==> src/rtl/dcache_mshr_file_if.sv <==
// Shared message type and the bundled alloc/lookup/bus/snoop/fill signals of the
// D-cache MSHR file. The MSHR itself sits on the slave modport.
`ifndef DCACHE_TAG_W
`define DCACHE_TAG_W 8
`endif
`ifndef DCACHE_IDX_W
`define DCACHE_IDX_W 4
`endif
`ifndef DCACHE_WORD_IN_BITS
`define DCACHE_WORD_IN_BITS 32
`endif

package dcache_mshr_pkg;
   typedef enum logic [1:0] {NONE = 2'd0, GET_S = 2'd1, GET_M = 2'd2, PUT_M = 2'd3} message_t;
endpackage

interface dcache_mshr_file_if #(
   parameter int NUM_ENTRIES = 4,
   parameter int TAG_W       = `DCACHE_TAG_W,
   parameter int IDX_W       = `DCACHE_IDX_W,
   parameter int DATA_W      = `DCACHE_WORD_IN_BITS,
   parameter int EID_W       = $clog2(NUM_ENTRIES),
   parameter int MERGE_W     = 3
) ();
   logic                       cpu_id_i;
   logic                       alloc_en_i;
   logic [TAG_W-1:0]           alloc_tag_i;
   logic [IDX_W-1:0]           alloc_idx_i;
   logic [DATA_W-1:0]          alloc_data_i;
   dcache_mshr_pkg::message_t  alloc_message_i;
   logic                       alloc_ack_o;
   logic                       alloc_merge_o;
   logic [EID_W-1:0]           alloc_eid_o;
   logic [TAG_W-1:0]           lkup_tag_i;
   logic [IDX_W-1:0]           lkup_idx_i;
   logic                       lkup_hit_o;
   logic                       lkup_data_vld_o;
   logic [DATA_W-1:0]          lkup_data_o;
   logic                       req_en_o;
   logic [TAG_W-1:0]           req_tag_o;
   logic [IDX_W-1:0]           req_idx_o;
   logic [DATA_W-1:0]          req_data_o;
   dcache_mshr_pkg::message_t  req_message_o;
   logic [EID_W-1:0]           req_eid_o;
   logic                       req_ack_i;
   logic                       rsp_vld_i;
   logic                       rsp_id_i;
   logic [EID_W-1:0]           rsp_eid_i;
   logic [DATA_W-1:0]          rsp_data_i;
   logic                       rsp_ack_o;
   logic                       snp_vld_i;
   logic                       snp_id_i;
   logic [TAG_W-1:0]           snp_tag_i;
   logic [IDX_W-1:0]           snp_idx_i;
   dcache_mshr_pkg::message_t  snp_message_i;
   logic                       fill_en_o;
   logic [TAG_W-1:0]           fill_tag_o;
   logic [IDX_W-1:0]           fill_idx_o;
   logic [DATA_W-1:0]          fill_data_o;
   dcache_mshr_pkg::message_t  fill_message_o;
   logic                       fill_install_o;
   logic [MERGE_W-1:0]         fill_ld_cnt_o;
   logic                       fill_ready_i;
   logic                       full_o;
   logic                       empty_o;

   modport slave (
      input  cpu_id_i, alloc_en_i, alloc_tag_i, alloc_idx_i, alloc_data_i, alloc_message_i,
             lkup_tag_i, lkup_idx_i, req_ack_i, rsp_vld_i, rsp_id_i, rsp_eid_i, rsp_data_i,
             snp_vld_i, snp_id_i, snp_tag_i, snp_idx_i, snp_message_i, fill_ready_i,
      output alloc_ack_o, alloc_merge_o, alloc_eid_o, lkup_hit_o, lkup_data_vld_o, lkup_data_o,
             req_en_o, req_tag_o, req_idx_o, req_data_o, req_message_o, req_eid_o, rsp_ack_o,
             fill_en_o, fill_tag_o, fill_idx_o, fill_data_o, fill_message_o, fill_install_o,
             fill_ld_cnt_o, full_o, empty_o
   );

   modport master (
      output cpu_id_i, alloc_en_i, alloc_tag_i, alloc_idx_i, alloc_data_i, alloc_message_i,
             lkup_tag_i, lkup_idx_i, req_ack_i, rsp_vld_i, rsp_id_i, rsp_eid_i, rsp_data_i,
             snp_vld_i, snp_id_i, snp_tag_i, snp_idx_i, snp_message_i, fill_ready_i,
      input  alloc_ack_o, alloc_merge_o, alloc_eid_o, lkup_hit_o, lkup_data_vld_o, lkup_data_o,
             req_en_o, req_tag_o, req_idx_o, req_data_o, req_message_o, req_eid_o, rsp_ack_o,
             fill_en_o, fill_tag_o, fill_idx_o, fill_data_o, fill_message_o, fill_install_o,
             fill_ld_cnt_o, full_o, empty_o
   );
endinterface

==> src/rtl/dcache_mshr_file.sv <==
// Out-of-order, fully associative MSHR file: same-line merging, GET_S->GET_M upgrade,
// round-robin bus issue, entry-ID tagged responses and snoop-driven fill suppression.
module dcache_mshr_file
   import dcache_mshr_pkg::*;
#(
   parameter int NUM_ENTRIES = 4,
   parameter int TAG_W       = `DCACHE_TAG_W,
   parameter int IDX_W       = `DCACHE_IDX_W,
   parameter int DATA_W      = `DCACHE_WORD_IN_BITS,
   parameter int EID_W       = $clog2(NUM_ENTRIES),
   parameter int MERGE_W     = 3
) (
   input logic               clk,
   input logic               rst,
   dcache_mshr_file_if.slave bus
);
   typedef enum logic [1:0] {ST_INVALID, ST_PEND, ST_WAIT, ST_FILL} state_t;

   state_t             state_q  [NUM_ENTRIES];
   state_t             state_d  [NUM_ENTRIES];
   logic [TAG_W-1:0]   tag_q    [NUM_ENTRIES];
   logic [TAG_W-1:0]   tag_d    [NUM_ENTRIES];
   logic [IDX_W-1:0]   idx_q    [NUM_ENTRIES];
   logic [IDX_W-1:0]   idx_d    [NUM_ENTRIES];
   logic [DATA_W-1:0]  data_q   [NUM_ENTRIES];
   logic [DATA_W-1:0]  data_d   [NUM_ENTRIES];
   message_t           msg_q    [NUM_ENTRIES];
   message_t           msg_d    [NUM_ENTRIES];
   logic [MERGE_W-1:0] ld_cnt_q [NUM_ENTRIES];
   logic [MERGE_W-1:0] ld_cnt_d [NUM_ENTRIES];
   logic               stale_q  [NUM_ENTRIES];
   logic               stale_d  [NUM_ENTRIES];
   logic [EID_W-1:0]   rr_q, rr_d;

   logic             full, empty, free_vld, match_vld, lkup_hit, fill_vld, sel_vld;
   logic [EID_W-1:0] free_eid, match_eid, lkup_eid, fill_eid, sel_eid;
   logic             issue, rsp_hit, acked_here, m_pend, m_wait;
   logic             ack, merge;
   logic [EID_W-1:0] ack_eid;

   // Descending loops leave the lowest qualifying index as the winner.
   always_comb begin
      full      = 1'b1;
      empty     = 1'b1;
      free_vld  = 1'b0;
      free_eid  = '0;
      match_vld = 1'b0;
      match_eid = '0;
      lkup_hit  = 1'b0;
      lkup_eid  = '0;
      fill_vld  = 1'b0;
      fill_eid  = '0;
      for (int i = NUM_ENTRIES - 1; i >= 0; i--) begin
         if (state_q[i] == ST_INVALID) begin
            full     = 1'b0;
            free_vld = 1'b1;
            free_eid = EID_W'(i);
         end else begin
            empty = 1'b0;
            if (tag_q[i] == bus.alloc_tag_i && idx_q[i] == bus.alloc_idx_i) begin
               match_vld = 1'b1;
               match_eid = EID_W'(i);
            end
            if (tag_q[i] == bus.lkup_tag_i && idx_q[i] == bus.lkup_idx_i) begin
               lkup_hit = 1'b1;
               lkup_eid = EID_W'(i);
            end
         end
         if (state_q[i] == ST_FILL) begin
            fill_vld = 1'b1;
            fill_eid = EID_W'(i);
         end
      end
      sel_vld = 1'b0;
      sel_eid = '0;
      for (int k = NUM_ENTRIES - 1; k >= 0; k--) begin
         if (state_q[rr_q + EID_W'(k)] == ST_PEND) begin
            sel_vld = 1'b1;
            sel_eid = rr_q + EID_W'(k);
         end
      end
   end

   // An entry being acked onto the bus this cycle is treated as already WAIT when merging.
   always_comb begin
      issue      = sel_vld && bus.req_ack_i;
      rsp_hit    = bus.rsp_vld_i && (bus.rsp_id_i == bus.cpu_id_i) && (state_q[bus.rsp_eid_i] == ST_WAIT);
      acked_here = issue && (sel_eid == match_eid);
      m_pend     = (state_q[match_eid] == ST_PEND) && !acked_here;
      m_wait     = (state_q[match_eid] == ST_WAIT) || ((state_q[match_eid] == ST_PEND) && acked_here);
      ack        = 1'b0;
      merge      = 1'b0;
      ack_eid    = '0;
      if (bus.alloc_en_i && (bus.alloc_message_i == GET_S || bus.alloc_message_i == GET_M)) begin
         if (match_vld) begin
            if ((bus.alloc_message_i == GET_S && (m_pend || m_wait)) ||
                (bus.alloc_message_i == GET_M && m_pend) ||
                (bus.alloc_message_i == GET_M && m_wait && msg_q[match_eid] == GET_M)) begin
               ack     = 1'b1;
               merge   = 1'b1;
               ack_eid = match_eid;
            end
         end else if (free_vld) begin
            ack     = 1'b1;
            ack_eid = free_eid;
         end
      end
   end

   // Later assignments win: fill release, then alloc writes over response data.
   always_comb begin
      state_d  = state_q;
      tag_d    = tag_q;
      idx_d    = idx_q;
      data_d   = data_q;
      msg_d    = msg_q;
      ld_cnt_d = ld_cnt_q;
      stale_d  = stale_q;
      rr_d     = rr_q;
      if (issue) begin
         state_d[sel_eid] = ST_WAIT;
         rr_d             = sel_eid + EID_W'(1);
      end
      if (rsp_hit) begin
         state_d[bus.rsp_eid_i] = ST_FILL;
         if (msg_q[bus.rsp_eid_i] != GET_M) data_d[bus.rsp_eid_i] = bus.rsp_data_i;
      end
      for (int i = 0; i < NUM_ENTRIES; i++) begin
         if (bus.snp_vld_i && bus.snp_id_i != bus.cpu_id_i && bus.snp_message_i == GET_M &&
             state_q[i] == ST_WAIT && msg_q[i] == GET_S &&
             tag_q[i] == bus.snp_tag_i && idx_q[i] == bus.snp_idx_i)
            stale_d[i] = 1'b1;
      end
      if (fill_vld && bus.fill_ready_i) begin
         state_d[fill_eid] = ST_INVALID;
         stale_d[fill_eid] = 1'b0;
      end
      if (ack && merge) begin
         if (bus.alloc_message_i == GET_S) begin
            if (ld_cnt_q[ack_eid] != '1) ld_cnt_d[ack_eid] = ld_cnt_q[ack_eid] + MERGE_W'(1);
         end else begin
            msg_d[ack_eid]  = GET_M;
            data_d[ack_eid] = bus.alloc_data_i;
         end
      end else if (ack) begin
         state_d[ack_eid]  = ST_PEND;
         tag_d[ack_eid]    = bus.alloc_tag_i;
         idx_d[ack_eid]    = bus.alloc_idx_i;
         data_d[ack_eid]   = bus.alloc_data_i;
         msg_d[ack_eid]    = bus.alloc_message_i;
         ld_cnt_d[ack_eid] = (bus.alloc_message_i == GET_S) ? MERGE_W'(1) : '0;
         stale_d[ack_eid]  = 1'b0;
      end
   end

   always_ff @(posedge clk or negedge rst) begin
      if (!rst) begin
         for (int i = 0; i < NUM_ENTRIES; i++) begin
            state_q[i]  <= ST_INVALID;
            tag_q[i]    <= '0;
            idx_q[i]    <= '0;
            data_q[i]   <= '0;
            msg_q[i]    <= NONE;
            ld_cnt_q[i] <= '0;
            stale_q[i]  <= 1'b0;
         end
         rr_q <= '0;
      end else begin
         state_q  <= state_d;
         tag_q    <= tag_d;
         idx_q    <= idx_d;
         data_q   <= data_d;
         msg_q    <= msg_d;
         ld_cnt_q <= ld_cnt_d;
         stale_q  <= stale_d;
         rr_q     <= rr_d;
      end
   end

   assign bus.alloc_ack_o     = ack;
   assign bus.alloc_merge_o   = merge;
   assign bus.alloc_eid_o     = ack_eid;
   assign bus.lkup_hit_o      = lkup_hit;
   assign bus.lkup_data_vld_o = lkup_hit && (msg_q[lkup_eid] == GET_M);
   assign bus.lkup_data_o     = (lkup_hit && msg_q[lkup_eid] == GET_M) ? data_q[lkup_eid] : '0;
   assign bus.req_en_o        = sel_vld;
   assign bus.req_tag_o       = sel_vld ? tag_q[sel_eid] : '0;
   assign bus.req_idx_o       = sel_vld ? idx_q[sel_eid] : '0;
   assign bus.req_data_o      = sel_vld ? data_q[sel_eid] : '0;
   assign bus.req_message_o   = sel_vld ? msg_q[sel_eid] : NONE;
   assign bus.req_eid_o       = sel_eid;
   assign bus.rsp_ack_o       = rsp_hit;
   assign bus.fill_en_o       = fill_vld;
   assign bus.fill_tag_o      = fill_vld ? tag_q[fill_eid] : '0;
   assign bus.fill_idx_o      = fill_vld ? idx_q[fill_eid] : '0;
   assign bus.fill_data_o     = fill_vld ? data_q[fill_eid] : '0;
   assign bus.fill_message_o  = fill_vld ? msg_q[fill_eid] : NONE;
   assign bus.fill_install_o  = fill_vld && !stale_q[fill_eid];
   assign bus.fill_ld_cnt_o   = fill_vld ? ld_cnt_q[fill_eid] : '0;
   assign bus.full_o          = full;
   assign bus.empty_o         = empty;
endmodule

==> src/flat_wrapper.sv <==
// flat-port wrapper written by rule: the top's interface ports become plain ports
module dcache_mshr_file_flat import dcache_mshr_pkg::*;
#(
   parameter int NUM_ENTRIES = 4,
   parameter int TAG_W       = `DCACHE_TAG_W,
   parameter int IDX_W       = `DCACHE_IDX_W,
   parameter int DATA_W      = `DCACHE_WORD_IN_BITS,
   parameter int EID_W       = $clog2(NUM_ENTRIES),
   parameter int MERGE_W     = 3
)
  (clk, rst, bus_cpu_id_i, bus_alloc_en_i, bus_alloc_tag_i, bus_alloc_idx_i, bus_alloc_data_i, bus_alloc_message_i, bus_lkup_tag_i, bus_lkup_idx_i, bus_req_ack_i, bus_rsp_vld_i, bus_rsp_id_i, bus_rsp_eid_i, bus_rsp_data_i, bus_snp_vld_i, bus_snp_id_i, bus_snp_tag_i, bus_snp_idx_i, bus_snp_message_i, bus_fill_ready_i, bus_alloc_ack_o, bus_alloc_merge_o, bus_alloc_eid_o, bus_lkup_hit_o, bus_lkup_data_vld_o, bus_lkup_data_o, bus_req_en_o, bus_req_tag_o, bus_req_idx_o, bus_req_data_o, bus_req_message_o, bus_req_eid_o, bus_rsp_ack_o, bus_fill_en_o, bus_fill_tag_o, bus_fill_idx_o, bus_fill_data_o, bus_fill_message_o, bus_fill_install_o, bus_fill_ld_cnt_o, bus_full_o, bus_empty_o);
  dcache_mshr_file_if #(.NUM_ENTRIES(NUM_ENTRIES), .TAG_W(TAG_W), .IDX_W(IDX_W), .DATA_W(DATA_W), .EID_W(EID_W), .MERGE_W(MERGE_W)) bus_i ();
  input logic clk;
  input logic rst;
  input wire logic [$bits(bus_i.cpu_id_i)-1:0] bus_cpu_id_i;
  input wire logic [$bits(bus_i.alloc_en_i)-1:0] bus_alloc_en_i;
  input wire logic [$bits(bus_i.alloc_tag_i)-1:0] bus_alloc_tag_i;
  input wire logic [$bits(bus_i.alloc_idx_i)-1:0] bus_alloc_idx_i;
  input wire logic [$bits(bus_i.alloc_data_i)-1:0] bus_alloc_data_i;
  input wire logic [$bits(bus_i.alloc_message_i)-1:0] bus_alloc_message_i;
  input wire logic [$bits(bus_i.lkup_tag_i)-1:0] bus_lkup_tag_i;
  input wire logic [$bits(bus_i.lkup_idx_i)-1:0] bus_lkup_idx_i;
  input wire logic [$bits(bus_i.req_ack_i)-1:0] bus_req_ack_i;
  input wire logic [$bits(bus_i.rsp_vld_i)-1:0] bus_rsp_vld_i;
  input wire logic [$bits(bus_i.rsp_id_i)-1:0] bus_rsp_id_i;
  input wire logic [$bits(bus_i.rsp_eid_i)-1:0] bus_rsp_eid_i;
  input wire logic [$bits(bus_i.rsp_data_i)-1:0] bus_rsp_data_i;
  input wire logic [$bits(bus_i.snp_vld_i)-1:0] bus_snp_vld_i;
  input wire logic [$bits(bus_i.snp_id_i)-1:0] bus_snp_id_i;
  input wire logic [$bits(bus_i.snp_tag_i)-1:0] bus_snp_tag_i;
  input wire logic [$bits(bus_i.snp_idx_i)-1:0] bus_snp_idx_i;
  input wire logic [$bits(bus_i.snp_message_i)-1:0] bus_snp_message_i;
  input wire logic [$bits(bus_i.fill_ready_i)-1:0] bus_fill_ready_i;
  output wire logic [$bits(bus_i.alloc_ack_o)-1:0] bus_alloc_ack_o;
  output wire logic [$bits(bus_i.alloc_merge_o)-1:0] bus_alloc_merge_o;
  output wire logic [$bits(bus_i.alloc_eid_o)-1:0] bus_alloc_eid_o;
  output wire logic [$bits(bus_i.lkup_hit_o)-1:0] bus_lkup_hit_o;
  output wire logic [$bits(bus_i.lkup_data_vld_o)-1:0] bus_lkup_data_vld_o;
  output wire logic [$bits(bus_i.lkup_data_o)-1:0] bus_lkup_data_o;
  output wire logic [$bits(bus_i.req_en_o)-1:0] bus_req_en_o;
  output wire logic [$bits(bus_i.req_tag_o)-1:0] bus_req_tag_o;
  output wire logic [$bits(bus_i.req_idx_o)-1:0] bus_req_idx_o;
  output wire logic [$bits(bus_i.req_data_o)-1:0] bus_req_data_o;
  output wire logic [$bits(bus_i.req_message_o)-1:0] bus_req_message_o;
  output wire logic [$bits(bus_i.req_eid_o)-1:0] bus_req_eid_o;
  output wire logic [$bits(bus_i.rsp_ack_o)-1:0] bus_rsp_ack_o;
  output wire logic [$bits(bus_i.fill_en_o)-1:0] bus_fill_en_o;
  output wire logic [$bits(bus_i.fill_tag_o)-1:0] bus_fill_tag_o;
  output wire logic [$bits(bus_i.fill_idx_o)-1:0] bus_fill_idx_o;
  output wire logic [$bits(bus_i.fill_data_o)-1:0] bus_fill_data_o;
  output wire logic [$bits(bus_i.fill_message_o)-1:0] bus_fill_message_o;
  output wire logic [$bits(bus_i.fill_install_o)-1:0] bus_fill_install_o;
  output wire logic [$bits(bus_i.fill_ld_cnt_o)-1:0] bus_fill_ld_cnt_o;
  output wire logic [$bits(bus_i.full_o)-1:0] bus_full_o;
  output wire logic [$bits(bus_i.empty_o)-1:0] bus_empty_o;
  assign bus_i.cpu_id_i = bus_cpu_id_i;
  assign bus_i.alloc_en_i = bus_alloc_en_i;
  assign bus_i.alloc_tag_i = bus_alloc_tag_i;
  assign bus_i.alloc_idx_i = bus_alloc_idx_i;
  assign bus_i.alloc_data_i = bus_alloc_data_i;
  assign bus_i.alloc_message_i = bus_alloc_message_i;
  assign bus_i.lkup_tag_i = bus_lkup_tag_i;
  assign bus_i.lkup_idx_i = bus_lkup_idx_i;
  assign bus_i.req_ack_i = bus_req_ack_i;
  assign bus_i.rsp_vld_i = bus_rsp_vld_i;
  assign bus_i.rsp_id_i = bus_rsp_id_i;
  assign bus_i.rsp_eid_i = bus_rsp_eid_i;
  assign bus_i.rsp_data_i = bus_rsp_data_i;
  assign bus_i.snp_vld_i = bus_snp_vld_i;
  assign bus_i.snp_id_i = bus_snp_id_i;
  assign bus_i.snp_tag_i = bus_snp_tag_i;
  assign bus_i.snp_idx_i = bus_snp_idx_i;
  assign bus_i.snp_message_i = bus_snp_message_i;
  assign bus_i.fill_ready_i = bus_fill_ready_i;
  assign bus_alloc_ack_o = bus_i.alloc_ack_o;
  assign bus_alloc_merge_o = bus_i.alloc_merge_o;
  assign bus_alloc_eid_o = bus_i.alloc_eid_o;
  assign bus_lkup_hit_o = bus_i.lkup_hit_o;
  assign bus_lkup_data_vld_o = bus_i.lkup_data_vld_o;
  assign bus_lkup_data_o = bus_i.lkup_data_o;
  assign bus_req_en_o = bus_i.req_en_o;
  assign bus_req_tag_o = bus_i.req_tag_o;
  assign bus_req_idx_o = bus_i.req_idx_o;
  assign bus_req_data_o = bus_i.req_data_o;
  assign bus_req_message_o = bus_i.req_message_o;
  assign bus_req_eid_o = bus_i.req_eid_o;
  assign bus_rsp_ack_o = bus_i.rsp_ack_o;
  assign bus_fill_en_o = bus_i.fill_en_o;
  assign bus_fill_tag_o = bus_i.fill_tag_o;
  assign bus_fill_idx_o = bus_i.fill_idx_o;
  assign bus_fill_data_o = bus_i.fill_data_o;
  assign bus_fill_message_o = bus_i.fill_message_o;
  assign bus_fill_install_o = bus_i.fill_install_o;
  assign bus_fill_ld_cnt_o = bus_i.fill_ld_cnt_o;
  assign bus_full_o = bus_i.full_o;
  assign bus_empty_o = bus_i.empty_o;
  dcache_mshr_file #(.NUM_ENTRIES(NUM_ENTRIES), .TAG_W(TAG_W), .IDX_W(IDX_W), .DATA_W(DATA_W), .EID_W(EID_W), .MERGE_W(MERGE_W)) u_core (.clk(clk), .rst(rst), .bus(bus_i));
endmodule
==> config.mk <==
export PLATFORM = asap7
export DESIGN_NAME = dcache_mshr_file_flat
export DESIGN_NICKNAME = d
export VERILOG_FILES = /design/src/rtl/dcache_mshr_file_if.sv /design/src/rtl/dcache_mshr_file.sv /design/src/flat_wrapper.sv
export SDC_FILE = /design/constraint.sdc
export NUM_CORES = 1
export LEC_CHECK = 0
export BUFFER_PORTS_ARGS = -buffer_cell BUFx2_ASAP7_75t_R
export CAP_MARGIN = 5
export CORE_UTILIZATION = 35
export CORNER = BC
export DETAILED_ROUTE_END_ITERATION = 6
export PLACE_DENSITY = 0.52
export SLEW_MARGIN = 20
export SYNTH_ARGS = -nofsm -noshare
export SYNTH_HDL_FRONTEND = slang
export SYNTH_SLANG_ARGS = --single-unit
export TNS_END_PERCENT = 10
==> constraint.sdc <==
# times in ps, capacitances in fF
create_clock -name clk -period 520 [get_ports clk]
set_clock_uncertainty 5 [all_clocks]
set_input_delay 26 -clock clk [delete_from_list [all_inputs] [get_ports clk]]
set_output_delay 26 -clock clk [all_outputs]
set_load 0.5 [all_outputs]
==> results of run 1 <==
==> per-stage QoR <==
step	cell area (um2)	util	std cells
2_1_floorplan	286	-	2397
3_3_place_gp	303	0.388	2774
3_5_place_dp	303	0.388	2774
4_1_cts	327	0.418	3051
5_1_grt	327	0.419	3058
6_report	327	0.419	3058
==> worst max-delay path, stage by stage, from the launching register on <==
cell,delay [ps]
DFFASRHQNx1,62
INVx1,31
AO32x1,26
AO21x1,13
AO22x1,26
INVx1,12
BUFx3,47
OR3x2,58
BUFx6f,35
OAI22x1,24
OA21x2,21
BUFx2,13
==> report_power, final <==
group,switching [W],leakage [nW],internal (W),total [W]
Clock,0.000254,5.21,0.000267,0.000521
Combinational,0.00193,161,0.00236,0.00429
Sequential,0.000401,25.2,0.00101,0.00141
==> timing repair <==
| action | in CTS | in global routing |
|---|---|---|
| hold buffers | 252 | 1 |
| endpoints found under the setup margin | 0 | 14 |
| endpoints found under the hold margin | 248 | 1 |
| setup buffers | 0 | 6 |
| gates resized for setup | 0 | 0 |
==> cells in the final DEF, fill, tap and decap left out, drive strengths merged, types with 45 or more instances in the layout <==
cell type and instances:
AO21 177, BUF 613, DFFASRHQN 210, INV 151, NAND2 411, OA21 216, OA211 331, OAI22 55
TIEHI 210, XNOR2 83, XOR2 45
==> per-layer routing <==
metal | vias to the layer above | share of wire
M5 | 4 | 0.025
M2 | 14500 | 0.37
M1 | 8734 | -
M3 | 2083 | 0.49
M6 | 2 | 0.00010
M4 | 234 | 0.11
M7 | - | 0
==> logic make-up after synthesis <==
group | count (synthesis) | share of synthesized area
simple gates | 635 | 0.209
compound gates | 852 | 0.342
other cells | 1 | 0.000158
flops | 210 | 0.288
buf+inv | 362 | 0.0866
xor+xnor | 128 | 0.0746
==> sequential cells by signal, summed over array words and instances, names as in the netlist <==
name             count
u_core.data_q      128
u_core.idx_q        16
u_core.ld_cnt_q     12
u_core.msg_q         8
u_core.rr_q          2
u_core.stale_q       4
u_core.state_q       8
u_core.tag_q        32
==> Yosys cell counts, types with 3 or more instances <==
cell | instances | share of area
AND2x2 | 36 | 0.011
AND3x1 | 28 | 0.0088
AND4x1 | 22 | 0.0081
AND5x1 | 5 | 0.0021
AO211x2 | 3 | 0.0025
AO21x1 | 168 | 0.053
AO21x2 | 9 | 0.0033
AO221x1 | 10 | 0.0053
AO22x1 | 7 | 0.0033
AO32x1 | 8 | 0.0034
AOI211x1 | 4 | 0.0025
AOI21x1 | 11 | 0.0046
AOI221x1 | 4 | 0.0029
AOI22x1 | 6 | 0.0032
BUFx2 | 168 | 0.044
BUFx3 | 25 | 0.0079
BUFx4f | 10 | 0.0042
BUFx6f | 13 | 0.0068
DFFASRHQNx1 | 210 | 0.29
INVx1 | 144 | 0.023
NAND2x1 | 408 | 0.13
NAND2x2 | 3 | 0.0016
NAND3x1 | 5 | 0.0029
NOR2x1 | 28 | 0.0088
OA211x2 | 331 | 0.14
OA21x2 | 216 | 0.080
OA222x2 | 4 | 0.0025
OAI21x1 | 13 | 0.0055
OAI22x1 | 55 | 0.029
OR2x2 | 17 | 0.0054
OR3x1 | 36 | 0.011
OR4x1 | 32 | 0.012
OR5x1 | 8 | 0.0034
XNOR2x2 | 81 | 0.047
XOR2x1 | 6 | 0.0038
XOR2x2 | 39 | 0.023
==> worst paths after layout <==
kind	startpoint	end	depth (start not counted)
worst max register to register	u_core.state_q[4]	u_core.data_q[22]	16
min in group asynchronous	rst	u_core.tag_q[20]	4
worst max-delay path	u_core.state_q[4]	bus_req_tag_o[1]	11
worst min register to register	u_core.rr_q[0]	u_core.rr_q[0]	1
worst min-delay path	bus_rsp_data_i[29]	u_core.data_q[125]	6
max in group asynchronous	rst	u_core.data_q[102]	5
==> cell type report <==
cell class,instances,area (um2)
Clock buffer,19,4.87
Clock inverter,6,0.744
Fill cell,4110,454
Inverter,146,6.49
Multi-Input combinational cell,1615,173
Sequential cell,210,79.6
Tap cell,258,7.52
Tie cell,210,9.19
Timing Repair Buffer,594,45.6
==> reports/results.ini, run 1 <==
[clock_tree]
htreeDepth = 1
cts_buffers = 15
clock_sinks = 210
root_buffer = BUFx8
clk_latency_ps = 66
clkTransAtPathRegs_ps = 16
cts_buffer_depth = 3
cts_tree = done

[die]
io_pins = 257
die_h_um = 30.1
start_util = 0.354
dieArea_um2 = 907
coreArea_um2 = 781
dieWidth_um = 30.1
rows = 103

[timing]
maxSlewViolCount = 0
min_period_ps = 508
rsz0062_at_grt = no
tightest_slew_ps = 204
fin_ws_ps = 11.9
hold_viol = 0
fin_setup_tns_ps = 0
setup_violations = 0
timing.final.crit_share = 0.977
hold_ws_ps = 3.58
fmax_mhz = 1970
slew-limit-headroom = 0.363

[route]
wl_per_cell_um = 3.26
dr_wl_m4_um = 1140
dr_wl_m3_um = 4870
ant_nets = 0
drt-m2-wl_um = 3720
firstDrtPassIters = 4
drt-vias-per-instance = 8.36
num_vias = 25600
drt_iter0_drc = 622
wl_um = 9980
drc = 0

[global_routing]
grt_usage = 0.128
overflow = 0
grt_pass1_wl_um = 14100
grt_max_degree = 84
use_m3 = 0.265
m2_usage = 0.309
grt-busiest-layer = M2
grt_pass1_vias = 22100
m4_usage = 0.0257

[min_path]
hp-class = input port to flip-flop

[place]
portBuffers = 256
hpwl_um = 6710
gp_congestion = 0.632
pre_cts_slack_ps = 35.8

[synthesis]
ys_ff_latch = 210
ys_seq_area_frac = 0.288
async_flop_share = 1.00
synth_cell_type_count = 49
synthFlopType = DFFASRHQNx1
syn_area_um2 = 277
syn_inst = 2188
yosys_warnings = 1
syn_avg_cell_area_um2 = 0.127

[cells_and_area]
finalNetCount = 2908
syn_to_final_growth_pct = 18.2
diodes = 0
drive_gt1_frac = 0.491

[job]
maxCapViolCount = 0

[critical_path]
startpoint_type = flip-flop
worst-setup-path-type = flip-flop to output port
setup.worst_path.end_class = output port
path_max_fanout = 51
rrSetupSlack_ps = 23
crit_required_ps = 489
critPathArrivalTime_ps = 477

[pwr]
irDropWorstVdd_mv = 6.16
leakage_nw = 191
power.density_nw_per_um2 = 19000
totalPowerFinal_w = 0.00623

[status]
outcome = finished, final reports clean

Power figures use the tool's default switching activity.
==> inputs of run 2 (changes only) <==
--- a/config.mk
+++ b/config.mk
@@ -11,6 +11,7 @@
 export CORNER = BC
 export DETAILED_ROUTE_END_ITERATION = 6
 export PLACE_DENSITY = 0.52
+export REMOVE_ABC_BUFFERS = 1
 export SLEW_MARGIN = 20
 export SYNTH_ARGS = -nofsm -noshare
 export SYNTH_HDL_FRONTEND = slang
==> reports/results.ini, run 2 (synthesis gave the netlist of run 1 again) <==
[timing]
hold_viol = 0  ; unchanged
fmax_mhz = 1940  ; was 1970 MHz
rsz0062_at_grt = yes  ; was no
slew-limit-headroom = 0.182  ; was 0.363
min_period_ps = 514  ; was 508 ps
hold_ws_ps = 2.84  ; was 3.58 ps
timing.final.crit_share = 0.989  ; was 0.977
tightest_slew_ps = 262  ; was 204 ps
maxSlewViolCount = 0  ; unchanged
setup_violations = 0  ; unchanged
fin_setup_tns_ps = 0  ; unchanged

[global_routing]
grt_max_degree = 123  ; was 84
overflow = 0  ; unchanged
grt_pass1_vias = 21900  ; was 22100
grt_usage = 0.127  ; was 0.128
grt_pass1_wl_um = 14000  ; was 14100 um

[pwr]
p_sw_w = 0.00256  ; was 0.00259 W
p_comb_frac = 0.680  ; was 0.689
p_int_w = 0.00371  ; was 0.00364 W
totalPowerFinal_w = 0.00627  ; was 0.00623 W
leakage_nw = 193  ; was 191 nW
clockPowerShare = 0.088  ; was 0.084
power.density_nw_per_um2 = 19100  ; was 19000 nW/um2
seqPwrFrac = 0.232  ; was 0.227
p_sw_frac = 0.408  ; was 0.416
irDropWorstVdd_mv = 6.95  ; was 6.16 mV

[critical_path]
critPathArrivalTime_ps = 569  ; was 477 ps
path_cells = XNOR2x2 -> OR4x1 -> OR4x1 -> OAI21x1 -> XOR2x2 -> AOI211x1 -> OR4x1 -> AND2x4 -> INVx5 -> AND3x1 -> NAND2x2 -> BUFx6f -> OA211x2 -> AO21x1 -> BUFx2  ; was INVx1 -> AO32x1 -> AO21x1 -> AO22x1 -> INVx1 -> BUFx3 -> OR3x2 -> BUFx6f -> OAI22x1 -> OA21x2 -> BUFx2
startpoint_type = flip-flop  ; unchanged
path_max_fanout = 18  ; was 51
crit_top_cell = OR4x1  ; was INVx1
worst-setup-path-type = flip-flop to flip-flop  ; was flip-flop to output port
slowest_delay_ps = 74  ; was 62 ps
cp.buffers_inverters = 3  ; was 5
crit_required_ps = 575  ; was 489 ps
cpLargestDelayFamily = simple AND/OR/NAND/NOR gates  ; was buffers and inverters
slowest_stage = DFFASRHQNx1  ; unchanged
setup.worst_path.end_class = flip-flop  ; was output port

[place]
gp_congestion = 0.603  ; was 0.632
portBuffers = 256  ; unchanged
placed_cells = 2763  ; was 2774
hpwl_um = 6710  ; about the same

[clock_tree]
cts_buffers = 14  ; was 15
clk_latency_ps = 67  ; was 66 ps
clkTransAtPathRegs_ps = 15  ; was 16 ps
clock_sinks = 210  ; unchanged
cts_tree = done  ; unchanged
htreeDepth = 1  ; unchanged
root_buffer = BUFx8  ; unchanged
cts_buffer_depth = 3  ; unchanged

[cells_and_area]
syn_to_final_growth_pct = 18.5  ; was 18.2%
final_common_cell = BUFx2  ; unchanged
largest-register = u_core.data_q  ; unchanged
largestRegisters = u_core.data_q x128, u_core.tag_q x32, u_core.idx_q x16  ; unchanged
largest_register_ff_count = 128  ; unchanged
drive_gt1_frac = 0.491  ; about the same
finalNetCount = 2903  ; was 2908
post-route-util = 0.420  ; was 0.419
fillCellCount = 4173  ; was 4110
stdcell_count = 3053  ; was 3058
diodes = 0  ; unchanged
final_cell_mix = BUFx2 (519), NAND2x1 (407), OA211x2 (331)  ; was BUFx2 (510), NAND2x1 (407), OA211x2 (331)

[die]
dieArea_um2 = 907  ; unchanged
rows = 103  ; unchanged
start_util = 0.354  ; unchanged
die_h_um = 30.1  ; unchanged
coreArea_um2 = 781  ; unchanged
dieWidth_um = 30.1  ; unchanged
io_pins = 257  ; unchanged

[route]
drt_iter0_drc = 607  ; was 622
num_vias = 25400  ; was 25600
firstDrtPassIters = 4  ; unchanged
ant_nets = 0  ; unchanged
drc = 0  ; unchanged
wl_um = 9940  ; was 9980 um
drt-vias-per-instance = 8.32  ; was 8.36
wl_per_cell_um = 3.26  ; about the same

[status]
outcome = finished, final reports clean  ; unchanged

[job]
maxCapViolCount = 0  ; unchanged

[min_path]
hp-class = input port to flip-flop  ; unchanged

## run 2: layout make-up
class,instances,area [um2],share of cell area
Tie cell,210,9.19,0.0280
Multi-Input combinational cell,1615,173,0.528
Clock inverter,2,0.452,0.00138
Tap cell,258,7.52,0.0229
Clock buffer,22,5.60,0.0171
Timing Repair Buffer,590,45.9,0.140
Sequential cell,210,79.6,0.243
Inverter,146,6.50,0.0198
## run 2: metal layers
metal	wire, um	track usage
M3	4940	0.271
M6	0	0
M4	1080	0.0357
M5	238	0.0175
M2	3680	0.294
M7	0	0
## run 2: power by group through the flow
stage               Sequential (W)  Clock [W]  Combinational, W
floorplan                  0.00144          0           0.00326
global placement           0.00146          0           0.00404
detailed placement         0.00147          0           0.00405
CTS                        0.00145   0.000555           0.00421
global route               0.00147   0.000572           0.00443
finish                     0.00145   0.000552           0.00427
## run 2: worst reg2reg max path, stage delays in order (launching register included)
cell and delay, ps:
DFFASRHQNx1 74, XNOR2x2 36, OR4x1 25, OR4x1 39, OAI21x1 19, XOR2x2 35
AOI211x1 26, OR4x1 43, AND2x4 26, INVx5 10, AND3x1 36, NAND2x2 34
BUFx6f 31, OA211x2 40, AO21x1 16, BUFx2 13
## run 2: stage by stage
stage                     worst slack [ps]  area (um2)
final                                 5.69         328
after global routing               -0.0757         328
after CTS                             1.37         327
after detailed placement              37.5         302
after global placement                38.7         302
after floorplan                       -150         268
## run 2: path summary, 6_finish.rpt
path	depth (start not counted)	end	start	slack, ps
min	3	u_core.tag_q[3]	bus_alloc_tag_i[3]	3
max reg2reg	15	u_core.data_q[78]	u_core.tag_q[26]	6
min reg2reg	1	u_core.stale_q[2]	u_core.stale_q[2]	39
max	15	u_core.data_q[78]	u_core.tag_q[26]	6
min in group asynchronous	5	u_core.tag_q[21]	rst	8
max in group asynchronous	5	u_core.data_q[64]	rst	414
## run 2: repair_timing
item,4_1_cts,5_1_grt
setup buffers,0,3
hold buffers,262,0
setup endpoints to repair,0,22
endpoints found under the hold margin,224,0
gates resized for setup,0,2
==> inputs of run 3 (changes only) <==
--- a/config.mk
+++ b/config.mk
@@ -10,6 +10,7 @@
 export CORE_UTILIZATION = 35
 export CORNER = BC
 export DETAILED_ROUTE_END_ITERATION = 6
+export HOLD_SLACK_MARGIN = 8.0
 export PLACE_DENSITY = 0.52
 export REMOVE_ABC_BUFFERS = 1
 export SLEW_MARGIN = 20
==> reports/results.ini, run 3 (synthesis gave the netlist of run 1 again) <==
[status]
outcome = finished, final reports clean  ; unchanged

[route]
drc = 0  ; unchanged
drt-vias-per-instance = 8.27  ; was 8.32
top_layer_used = M5  ; unchanged
drt_iter0_drc = 662  ; was 607
firstDrtPassIters = 5  ; was 4
num_vias = 25800  ; was 25400
ant_nets = 0  ; unchanged
wl_um = 10100  ; was 9940 um
dr_wl_m4_um = 1120  ; was 1080 um
dr_wl_m3_um = 4990  ; was 4940 um
drt-m2-wl_um = 3710  ; was 3680 um
wl_per_cell_um = 3.23  ; was 3.26 um

[die]
die_h_um = 30.1  ; unchanged
coreArea_um2 = 781  ; unchanged
rows = 103  ; unchanged
dieWidth_um = 30.1  ; unchanged
io_pins = 257  ; unchanged
start_util = 0.354  ; unchanged
dieArea_um2 = 907  ; unchanged

[place]
portBuffers = 256  ; unchanged
postPlaceCellArea_um2 = 302  ; unchanged
gp_congestion = 0.603  ; unchanged
hpwl_um = 6710  ; unchanged

[clock_tree]
root_buffer = BUFx8  ; unchanged
clkTransAtPathRegs_ps = 15  ; about the same
cts_buffers = 14  ; unchanged
cts_buffer_depth = 3  ; unchanged
htreeDepth = 1  ; unchanged
clock_sinks = 210  ; unchanged
clk_latency_ps = 67  ; about the same
cts_tree = done  ; unchanged

[timing]
min_period_ps = 516  ; was 514 ps
fmax_mhz = 1940  ; about the same
hold_viol = 0  ; unchanged
timing.final.crit_share = 0.992  ; was 0.989
tightest_slew_ps = 269  ; was 262 ps
slew-limit-headroom = 0.161  ; was 0.182
hold_ws_ps = 10.5  ; was 2.84 ps
setup_violations = 0  ; unchanged
maxSlewViolCount = 0  ; unchanged
rsz0062_at_grt = yes  ; unchanged

[critical_path]
path_max_fanout = 18  ; unchanged
startpoint_type = flip-flop  ; unchanged
crit_required_ps = 575  ; about the same
rr_worst_depth = 15  ; unchanged
setup.worst_path.end_class = flip-flop  ; unchanged
worst-setup-path-type = flip-flop to flip-flop  ; unchanged
critPathArrivalTime_ps = 571  ; was 569 ps

[min_path]
min_path_cells = 5  ; was 3
hp-class = input port to flip-flop  ; unchanged

[cells_and_area]
finalNetCount = 2966  ; was 2903
largest_register_ff_count = 128  ; unchanged
largestRegisters = u_core.data_q x128, u_core.tag_q x32, u_core.idx_q x16  ; unchanged
drive_gt1_frac = 0.502  ; was 0.491
finish.instance_area_um2 = 333  ; was 328 um2
syn_to_final_growth_pct = 20.2  ; was 18.5%
multiInputGateArea_um2 = 173  ; unchanged
diodes = 0  ; unchanged
fillCellCount = 4176  ; was 4173
final_cell_mix = BUFx2 (582), NAND2x1 (407), OA211x2 (331)  ; was BUFx2 (519), NAND2x1 (407), OA211x2 (331)
largest-register = u_core.data_q  ; unchanged
seq_area_um2 = 79.6  ; unchanged
final_common_cell = BUFx2  ; unchanged

[global_routing]
grt_pass1_wl_um = 14200  ; was 14000 um
grt_pass1_vias = 22200  ; was 21900
overflow = 0  ; unchanged
grt_usage = 0.129  ; was 0.127
grt_max_degree = 123  ; unchanged

[pwr]
power.density_nw_per_um2 = 18900  ; was 19100 nW/um2
irDropWorstVdd_mv = 6.97  ; was 6.95 mV
leakage_nw = 196  ; was 193 nW

[job]
maxCapViolCount = 0  ; unchanged

## run 3: changes by cell type in the layout (fill, tap and decap cells not counted)
| cell | previous run | this run |
|---|---|---|
| BUFx2 | 519 | 582 |
## run 3: layout make-up
class | count | share of cell area
Multi-Input combinational cell | 1615 | 0.521
Sequential cell | 210 | 0.239
Timing Repair Buffer | 653 | 0.152
Tie cell | 210 | 0.0276
Tap cell | 258 | 0.0226
Inverter | 146 | 0.0195
Clock buffer | 22 | 0.0168
Clock inverter | 2 | 0.00136
## run 3: critical path, cell delays in order (launching register included)
cell,delay (ps)
DFFASRHQNx1,74
XNOR2x2,34
OR4x1,25
OR4x1,39
OAI21x1,17
XOR2x2,35
AOI211x1,25
OR4x1,42
AND2x4,26
INVx5,9
AND3x1,36
NAND2x2,31
BUFx6f,27
OA211x2,33
AO21x1,16
BUFx2,13
## run 3: power breakdown
group	leakage (nW)	switching, W	internal [W]
Sequential	25.2	0.000440	0.00101
Clock	5.75	0.000247	0.000306
Combinational	165	0.00188	0.00240
Total	196	0.00257	0.00372
## run 3: final timing paths
| kind | end | startpoint | slack (ps) |
|---|---|---|---|
| hold reg to reg | u_core.stale_q[2] | u_core.stale_q[2] | 39 |
| setup / recovery | u_core.data_q[78] | u_core.tag_q[26] | 4 |
| min in group asynchronous | u_core.tag_q[21] | rst | 19 |
| setup reg to reg | u_core.data_q[78] | u_core.tag_q[26] | 4 |
| hold / removal | u_core.data_q[42] | bus_alloc_data_i[10] | 10 |
| max in group asynchronous | u_core.data_q[64] | rst | 400 |
## run 3: what timing repair did
action,4_1_cts,5_1_grt
setup endpoints to repair,0,22
setup buffers,0,3
hold endpoints to repair,234,3
hold buffers,323,2
gates resized for setup,0,2
## run 3: metrics by stage
step	TNS [ps]	power, W	setup slack (ps)	util	instances
2_1_floorplan	-10460	0.00470	-150	-	2181
3_3_place_gp	0	0.00550	38.7	0.387	2763
3_5_place_dp	0	0.00552	37.5	0.387	2763
4_1_cts	0	0.00623	1.37	0.425	3110
5_1_grt	-0.470	0.00649	-0.470	0.426	3116
6_report	0	0.00629	4.30	0.426	3116
## run 3: per-layer routing
layer,vias to the layer above,track usage
M6,0,0
M7,-,0
M5,0,0.0183
M4,201,0.0369
M1,8851,-
M3,2015,0.273
M2,14700,0.296
